===== src/rtl/dcache_l1_arbiter.sv =====
// dcache_l1_arbiter
// Shares the single L1 data-cache request port. After rst_i, the per-set
// reset stream is forwarded first. Once that stream ends, L2 refill replies,
// stores and loads are arbitrated onto the port through a 1-entry registered
// output stage.
//
// Ports
//   clk_i, rst_i                  clock, asynchronous active-high reset
//   rst_valid_i, rst_idx_i        set-reset stream (no back-pressure)
//   l2_valid_i/ready_o/data_i     L2 refill reply requester
//   st_valid_i/ready_o/data_i     store requester
//   ld_valid_i/ready_o/data_i     load requester
//   l1dc_valid_o/ready_i          L1 request handshake
//   l1dc_kind_o, l1dc_data_o      00 reset, 01 L2, 10 store, 11 load; payload
//   init_done_o                   initialisation complete
//   init_err_o                    sticky: reset stream seen after init
//
// state   | meaning
// --------+-----------------------------------------------------------
// ST_WAIT | after rst_i, waiting for the first set-reset request
// ST_INIT | forwarding the set-reset stream, no requester grants
// ST_RUN  | init done, L2 / store / load arbitration
module dcache_l1_arbiter #(
   parameter int IDX_LEN       = 8,
   parameter int REQ_W         = 128,
   parameter int MAX_L2_STREAK = 4
) (
   input  logic               clk_i,
   input  logic               rst_i,
   input  logic               rst_valid_i,
   input  logic [IDX_LEN-1:0] rst_idx_i,
   input  logic               l2_valid_i,
   output logic               l2_ready_o,
   input  logic [REQ_W-1:0]   l2_data_i,
   input  logic               st_valid_i,
   output logic               st_ready_o,
   input  logic [REQ_W-1:0]   st_data_i,
   input  logic               ld_valid_i,
   output logic               ld_ready_o,
   input  logic [REQ_W-1:0]   ld_data_i,
   output logic               l1dc_valid_o,
   input  logic               l1dc_ready_i,
   output logic [1:0]         l1dc_kind_o,
   output logic [REQ_W-1:0]   l1dc_data_o,
   output logic               init_done_o,
   output logic               init_err_o
);

   typedef enum logic [1:0] {ST_WAIT, ST_INIT, ST_RUN} state_t;

   localparam logic [3:0] STREAK_MAX = 4'(MAX_L2_STREAK);

   state_t     state;
   logic       rr_ld;      // 0: store wins a st/ld tie, 1: load wins
   logic [3:0] streak;     // consecutive L2 grants while st/ld is pending

   logic can_load;
   logic run;
   logic sl_pend;
   logic l2_capped;
   logic l2_gnt;
   logic st_gnt;
   logic ld_gnt;

   assign can_load  = !l1dc_valid_o || l1dc_ready_i;
   assign run       = (state == ST_RUN);
   assign sl_pend   = st_valid_i || ld_valid_i;
   // L2 yields once it has used its streak budget and someone else waits.
   assign l2_capped = (streak == STREAK_MAX) && sl_pend;
   assign l2_gnt    = run && can_load && l2_valid_i && !l2_capped;
   assign st_gnt    = run && can_load && !l2_gnt && st_valid_i && (!ld_valid_i || !rr_ld);
   assign ld_gnt    = run && can_load && !l2_gnt && ld_valid_i && (!st_valid_i || rr_ld);

   assign l2_ready_o = l2_gnt;
   assign st_ready_o = st_gnt;
   assign ld_ready_o = ld_gnt;

   always_ff @(posedge clk_i or posedge rst_i) begin
      if (rst_i) begin
         state        <= ST_WAIT;
         l1dc_valid_o <= 1'b0;
         l1dc_kind_o  <= 2'b00;
         l1dc_data_o  <= '0;
         init_done_o  <= 1'b0;
         init_err_o   <= 1'b0;
         rr_ld        <= 1'b0;
         streak       <= 4'd0;
      end else begin
         case (state)
            ST_WAIT, ST_INIT: begin
               // The reset stream cannot stall, so its entries live for
               // exactly one cycle regardless of l1dc_ready_i.
               if (rst_valid_i) begin
                  l1dc_valid_o <= 1'b1;
                  l1dc_kind_o  <= 2'b00;
                  l1dc_data_o  <= REQ_W'(rst_idx_i);
                  state        <= ST_INIT;
               end else begin
                  l1dc_valid_o <= 1'b0;
                  if (state == ST_INIT) begin
                     state       <= ST_RUN;
                     init_done_o <= 1'b1;
                  end
               end
            end
            ST_RUN: begin
               if (rst_valid_i)
                  init_err_o <= 1'b1;

               if (l2_gnt) begin
                  l1dc_valid_o <= 1'b1;
                  l1dc_kind_o  <= 2'b01;
                  l1dc_data_o  <= l2_data_i;
               end else if (st_gnt) begin
                  l1dc_valid_o <= 1'b1;
                  l1dc_kind_o  <= 2'b10;
                  l1dc_data_o  <= st_data_i;
               end else if (ld_gnt) begin
                  l1dc_valid_o <= 1'b1;
                  l1dc_kind_o  <= 2'b11;
                  l1dc_data_o  <= ld_data_i;
               end else if (l1dc_ready_i) begin
                  l1dc_valid_o <= 1'b0;
               end

               if (st_gnt || ld_gnt)
                  rr_ld <= st_gnt;

               if (st_gnt || ld_gnt || !sl_pend)
                  streak <= 4'd0;
               else if (l2_gnt && (streak != STREAK_MAX))
                  streak <= streak + 4'd1;
            end
            default: state <= ST_WAIT;
         endcase
      end
   end

endmodule


===== config.mk =====
export PLATFORM = asap7
export DESIGN_NAME = dcache_l1_arbiter
export DESIGN_NICKNAME = d
export VERILOG_FILES = /design/src/rtl/dcache_l1_arbiter.sv
export SDC_FILE = /design/constraint.sdc
export NUM_CORES = 1
export LEC_CHECK = 0
export BUFFER_PORTS_ARGS = -buffer_cell BUFx3_ASAP7_75t_R
export CAP_MARGIN = 10
export CORE_ASPECT_RATIO = 2
export CORE_UTILIZATION = 45
export CORNER = WC
export CTS_BUF_LIST = BUFx8_ASAP7_75t_R
export CTS_CLUSTER_SIZE = 8
export DETAILED_ROUTE_END_ITERATION = 16
export GPL_ROUTABILITY_DRIVEN = 0
export PLACE_DENSITY = 0.85
export SYNTH_ARGS = -nofsm -noshare
export SYNTH_HDL_FRONTEND = slang
export SYNTH_SLANG_ARGS = --single-unit

===== constraint.sdc =====
# times in ps, capacitances in fF
create_clock -name clk_i -period 715 [get_ports clk_i]
set_input_delay 71.5 -clock clk_i [delete_from_list [all_inputs] [get_ports clk_i]]
set_output_delay 71.5 -clock clk_i [all_outputs]
set_load 3 [all_outputs]

==> results of run 1 <==
metal layers:
| layer | global-route usage (%) | vias up | routed length [um] |
|---|---|---|---|
| M1 | - | 4748 | - |
| M2 | 23.80 | 6532 | 1184 |
| M3 | 24.78 | 1288 | 2036 |
| M4 | 8.070 | 267 | 814 |
| M5 | 6.946 | 2 | 348 |
| M6 | 0 | 0 | 0 |
| M7 | 0 | - | 0 |
report_power, final:
group	internal [W]	switching, W	total, W
logic	0.000141	0.000135	0.000277
clock network	0.0000739	0.0000753	0.000149
registers	0.000201	0.0000109	0.000212
total	0.000416	0.000221	0.000639
cells in the mapped netlist, types with 3 or more instances:
| library cell | number |
|---|---|
| AO32x1 | 122 |
| OR3x1 | 126 |
| AND3x1 | 3 |
| AOI221x1 | 8 |
| AO221x1 | 8 |
| AOI21x1 | 3 |
| AO21x1 | 123 |
| BUFx12f | 11 |
| OAI21x1 | 3 |
| AOI22x1 | 8 |
| OR2x2 | 243 |
| BUFx3 | 110 |
| AND2x2 | 5 |
| NAND2x1 | 7 |
| BUFx2 | 96 |
| DFFASRHQNx1 | 140 |
| INVx1 | 157 |
registers in the layout (all words and copies together) (netlist names):
register / cells
l1dc_valid_o: 1
streak: 4
l1dc_data_o: 128
init_done_o: 1
init_err_o: 1
rr_ld: 1
l1dc_kind_o: 2
state: 2
final cells by class:
type	count	area, um^2	area share [%]
Tap cell	186	5.424	2.863
Timing Repair Buffer	547	48.17	25.43
Multi-Input combinational cell	674	65.27	34.45
Sequential cell	140	53.07	28.01
Clock buffer	18	3.149	1.662
Clock inverter	14	1.181	0.6233
Inverter	159	7.071	3.732
Tie cell	140	6.124	3.232
tightest hold or removal path, cell delays in order:
cell and delay (ps):
BUFx3 23, INVx1 14, OAI21x1 13
how the worst max path moves through the flow:
stage,slack (ps),to,startpoint
floorplan,266,l1dc_data_o[100]$_DFFE_PP0P_,streak[1]$_DFFE_PP0P_
global placement,173,st_ready_o,streak[1]$_DFFE_PP0P_
detailed placement,169,st_ready_o,streak[1]$_DFFE_PP0P_
CTS,61,st_ready_o,streak[1]$_DFFE_PP0P_
global route,52,st_ready_o,streak[1]$_DFFE_PP0P_
finish,78,st_ready_o,streak[1]$_DFFE_PP0P_
logic make-up (layout without fill, tap and decap cells):
logic type,Yosys count,count (layout),share of synthesized area (%)
AO/OA/AOI/OAI,279,279,20.91
XOR/XNOR,1,1,0.1107
buffers and inverters,376,738,18.30
flip-flops,140,140,36.63
other,1,140,0.03019
AND/OR/NAND/NOR,394,394,24.02
stage by stage:
stage,util (%),area (um^2),cells
finish,59.71,189.5,1878
global route,59.71,189.5,1878
CTS,59.71,189.5,1878
detailed placement,58.35,185.1,1846
global placement,58.35,185.1,1846
floorplan,-,151.0,1330
==> flow_summary_export.csv, run 1 <==
group,metric,value,unit
status,status,"complete, no violations",
layout,drive_above_1_share,49.47,%
drt,ant_nets,0,
clock_network,clk_pin_slew_worst_paths,25,ps
clock_network,hold_buffers,0,
drt,drtIter0Drc,393,
setup_path,cpMaxStageDelayCell,"DFFASRHQNx1",
die,io_pins,535,
clock_network,clk_latency,92,ps
setup_path,cp_num_buf_inv,3,
clock_network,post-cts-setup-buffer-count,0,
setup_path,max_stage_delay,108,ps
power,finalPower,0.0006388,W
min_path,worstHoldStart,"rst_valid_i",
sta,fin_setup_tns,0,ps
die,die-area,402.0,um^2
place,hpwlAfterDp,3294,um
setup_path,ff2ff_path_depth,6,
setup_path,cp-end-kind,"primary output",
yosys,ys_ff_latch,140,
layout,nets,2078,
yosys,synth_warnings,1,
sta,fin_crit,636.7,ps
clock_network,clock_sinks,140,
yosys,synthTopCellsByArea,"DFFASRHQNx1 (37%), OR2x2 (15%), AO32x1 (9.8%)",
min_path,holdPathStages,3,
die,die_w,14.69,um
drt,routedWlPerCell,2.334,um
setup_path,cp.required,644,ps
drt,vias_per_cell,6.835,
power,power_density,3371,nW/um^2
layout,final_common_cell,"BUFx3",
yosys,yosysTopAreaCellShare,36.63,%
drt,vias,12837,
sta,slew_headroom,6.836,%
global_routing,grt_pass1_vias,12145,
sta,rsz0062_at_grt,"no",
yosys,synth-async-reset-ratio,100.0,%
clock_network,cts_tree,"built",
drt,detail_route.wirelength,4383,um
layout,layout_common_cells,"BUFx3 (537), OR2x2 (243), INVx1 (157)",
layout,n_fill_cell,1606,
yosys,syn-cell-area,144.9,um^2
setup_path,start_kind,"flop",
die,start_util,45.66,%
die,num_rows,93,
sta,setup_ws,78.33,ps
setup_path,path_depth,6,
global_routing,grt_overflow,0,
yosys,yosysUniqueCellTypes,33,
clock_network,cts_root_buffer,"BUFx8",
sta,fin_crit_sh,89.04,%
sta,skew,6.487,ps
power,power.leakage,1972,nW
flow_run,max_cap_violations,0,
drt,drc,0,
yosys,syn_area_per_cell,0.1216,um^2
setup_path,worst-r2r-setup-slack,113,ps
setup_path,path_cells,"INVx1 > OR4x2 > AND2x4 > OR3x1 > INVx3 > BUFx3",
yosys,ys.flop_type,"DFFASRHQNx1",
setup_path,cp_max_fo,59,
sta,hold_ws,7.401,ps
clock_network,clockBufferDepth,2,
min_path,min_path_type,"input port to flop",
place,pre_cts_slack,168.6,ps
setup_path,critical_path_class,"flop to primary output",
power,peakVddDrop,0.001400,V
setup_path,r2r-start,"streak[1]$_DFFE_PP0P_",
clock_network,cts_buffers,17,
die,die_y,27.37,um
min_path,worstHoldEndpoint,"init_err_o$_DFFE_PP0P_",
clock_network,htree_num_levels,4,
yosys,synth_top_area_cell,"DFFASRHQNx1",
global_routing,grt_pass1_wl,6503,um
drt,first_pass_iters,4,
die,core_area,317.3,um^2
place,io_buffers,534,
yosys,syn_inst,1191,
sta,finalMaxSlewViolations,0,
layout,diodes,0,
setup_path,cp_top_family,"simple AND/OR/NAND/NOR gates",
layout,areaGrowthSynthToFinish,30.77,%
setup_path,r2r-end,"l1dc_data_o[14]$_DFFE_PP0P_",
sta,tightest_slew,298.1,ps
global_routing,groute.usage.overall,12.84,%
global_routing,grt_max_degree,122,
sta,finalHoldViolations,0,
sta,max_freq,1571,MHz
yosys,ys_seq_area_share,36.63,%
sta,setup_viol,0,
setup_path,crit_arrival,565,ps
clock_network,post_cts_resized,0,
Power figures use the tool's default switching activity.
==> inputs of run 2 (changes only) <==
--- a/config.mk
+++ b/config.mk
@@ -5,15 +5,17 @@
 export SDC_FILE = /design/constraint.sdc
 export NUM_CORES = 1
 export LEC_CHECK = 0
+export ABC_CLOCK_PERIOD_IN_PS = 715
 export BUFFER_PORTS_ARGS = -buffer_cell BUFx3_ASAP7_75t_R
 export CAP_MARGIN = 10
+export CELL_PAD_IN_SITES_DETAIL_PLACEMENT = 0
+export CELL_PAD_IN_SITES_GLOBAL_PLACEMENT = 1
 export CORE_ASPECT_RATIO = 2
-export CORE_UTILIZATION = 45
+export CORE_UTILIZATION = 33
 export CORNER = WC
 export CTS_BUF_LIST = BUFx8_ASAP7_75t_R
 export CTS_CLUSTER_SIZE = 8
 export DETAILED_ROUTE_END_ITERATION = 16
-export GPL_ROUTABILITY_DRIVEN = 0
 export PLACE_DENSITY = 0.85
 export SYNTH_ARGS = -nofsm -noshare
 export SYNTH_HDL_FRONTEND = slang
==> run 2 against run 1 <==
Compared with the run above: sequential power about the same; final area increased by 0.87%; core utilization decreased by 16 points; power fell by 0.86%; critical path depth did not move; wire length rose by 3.5%; final cell count up 1.9%; largest cell class unchanged; sequential share of layout area decreased by 0.24 points; non-clock buffer count increased by 6; maximum frequency is 2.6% lower; setup slack worse by 17 ps.
==> flow_summary_export.csv, run 2 (synthesized netlist as in run 1, its figures left out) <==
group,metric,value,unit
status,status,"complete, no violations",
clock_network,clock_sinks,140,
setup_path,r2r-end,"l1dc_data_o[99]$_DFFE_PP0P_",
power,power.leakage,1987,nW
layout,final_common_cell,"BUFx3",
power,finalPower,0.0006333,W
setup_path,critPathLaunch,"streak[0]$_DFFE_PP0P_",
sta,finalHoldViolations,0,
layout,drive_above_1_share,49.65,%
drt,drtIter0Drc,262,
setup_path,cpMaxStageDelayCell,"DFFASRHQNx1",
layout,top_register,"l1dc_data_o",
sta,slew_headroom,15.66,%
sta,setup_viol,0,
min_path,worstHoldStart,"l2_data_i[7]",
place,hpwlAfterDp,3414,um
global_routing,groute.usage.overall,10.11,%
clock_network,cts_tree,"built",
die,die_w,16.82,um
clock_network,htree_num_levels,4,
setup_path,crit_arrival,582,ps
power,clock_power_share,22.7,%
die,start_util,33.39,%
clock_network,clk_pin_slew_worst_paths,25,ps
drt,drc,0,
setup_path,ff2ff_path_depth,6,
setup_path,path_depth,6,
drt,wl_m2,1431,um
clock_network,cts_root_buffer,"BUFx8",
setup_path,cp_max_fo,56,
min_path,min_path_type,"input port to flop",
die,core_area,433.9,um^2
setup_path,worst-r2r-setup-slack,135,ps
layout,largest_register_ffs,128,
drt,first_pass_iters,4,
power,power.internal,0.0004145,W
sta,fin_crit,653.6,ps
sta,fin_crit_sh,91.41,%
global_routing,grt_max_degree,90,
drt,vias_per_cell,6.565,
die,die-area,531.9,um^2
die,io_pins,535,
power,peakVddDrop,0.001310,V
setup_path,cp_top_family,"simple AND/OR/NAND/NOR gates",
sta,finalMaxSlewViolations,0,
sta,tightest_slew,269.9,ps
clock_network,clk_latency,95,ps
layout,diodes,0,
global_routing,grt_overflow,0,
die,die_y,31.63,um
setup_path,cp_num_buf_inv,2,
layout,nets,2084,
setup_path,cp.required,644,ps
drt,ant_nets,0,
clock_network,post_cts_resized,0,
place,gp_congestion,0.5614,
power,power_frac_seq,33.5,%
sta,rsz0062_at_grt,"no",
setup_path,path_cells,"NAND2x1 > OR4x2 > AND2x4 > OR3x1 > INVx3 > BUFx3",
drt,detail_route.wirelength,4536,um
drt,routedWlPerCell,2.370,um
setup_path,critical_path_class,"flop to primary output",
setup_path,start_kind,"flop",
layout,layout_common_cells,"BUFx3 (536), OR2x2 (243), INVx1 (156)",
setup_path,r2r-start,"streak[0]$_DFFE_PP0P_",
drt,vias,12566,
sta,skew,7.606,ps
layout,reg.largest.list,"l1dc_data_o (128), streak (4)",
drt,wl_m3,2106,um
global_routing,grt_pass1_vias,12043,
sta,fin_setup_tns,0,ps
layout,areaGrowthSynthToFinish,31.91,%
flow_run,max_cap_violations,0,
power,power_density,3314,nW/um^2
clock_network,post-cts-setup-buffer-count,0,
drt,wl_m4,653,um
setup_path,cp-end-kind,"primary output",
place,io_buffers,534,
global_routing,grt_pass1_wl,6710,um
sta,max_freq,1530,MHz
power,p_sw_share,34.24,%
power,switching_power,0.0002168,W
setup_path,max_stage_delay,117,ps
setup_path,crit_end,"st_ready_o",
power,share_comb_of_total_power,43.8,%
clock_network,cts_buffers,17,
die,num_rows,109,
clock_network,clockBufferDepth,2,
[run 2: repair_timing]
action | in CTS | in global routing
hold buffers | 1 | 0
hold endpoints to repair | 1 | 0
endpoints found under the setup margin | 0 | 0
[run 2: layout make-up]
class	instances	area (um^2)
Fill cell	2267	242.7
Multi-Input combinational cell	674	65.27
Sequential cell	140	53.07
Timing Repair Buffer	553	49.16
Inverter	159	7.071
Tap cell	218	6.357
Tie cell	140	6.124
Clock buffer	18	3.149
Clock inverter	12	0.9040
[run 2: worst min-delay path, delay by kind of cell]
family,cells,cell delay (ps)
compound gates,2,35
buf+inv,1,22
[run 2: stage by stage]
stage	util (%)	area (um^2)	hold slack (ps)	std cells	worst slack [ps]
detailed placement	42.96	186.4	80.63	1881	155.0
floorplan	-	151.0	76.16	1330	265.7
finish	44.05	191.1	10.13	1914	61.41
global route	44.05	191.1	4.375	1914	43.16
CTS	43.92	190.5	5.728	1912	56.83
global placement	42.96	186.4	81.71	1881	167.0
[run 2: worst min-delay path by stage]
stage,end,cells after the start
final,l1dc_data_o[7]$_DFFE_PP0P_,3
after global placement,init_err_o$_DFFE_PP0P_,1
after CTS,l1dc_data_o[7]$_DFFE_PP0P_,3
after global routing,l1dc_data_o[7]$_DFFE_PP0P_,3
after detailed placement,init_done_o$_DFFE_PP0P_,1
after floorplan,init_err_o$_DFFE_PP0P_,2
[run 2: power groups by stage]
stage	logic (W)	clock network [W]	registers, W
floorplan	0.000213	0	0.000215
global placement	0.000276	0	0.000215
detailed placement	0.000277	0	0.000216
CTS	0.000278	0.000148	0.000212
global route	0.000291	0.000154	0.000213
finish	0.000278	0.000144	0.000212
[run 2: metal layers]
metal,GRT usage (%),part of all wire (%)
M6,0,0
M7,0,0
M5,5.143,7.6
M2,18.94,32
M4,5.862,14
M3,19.90,46
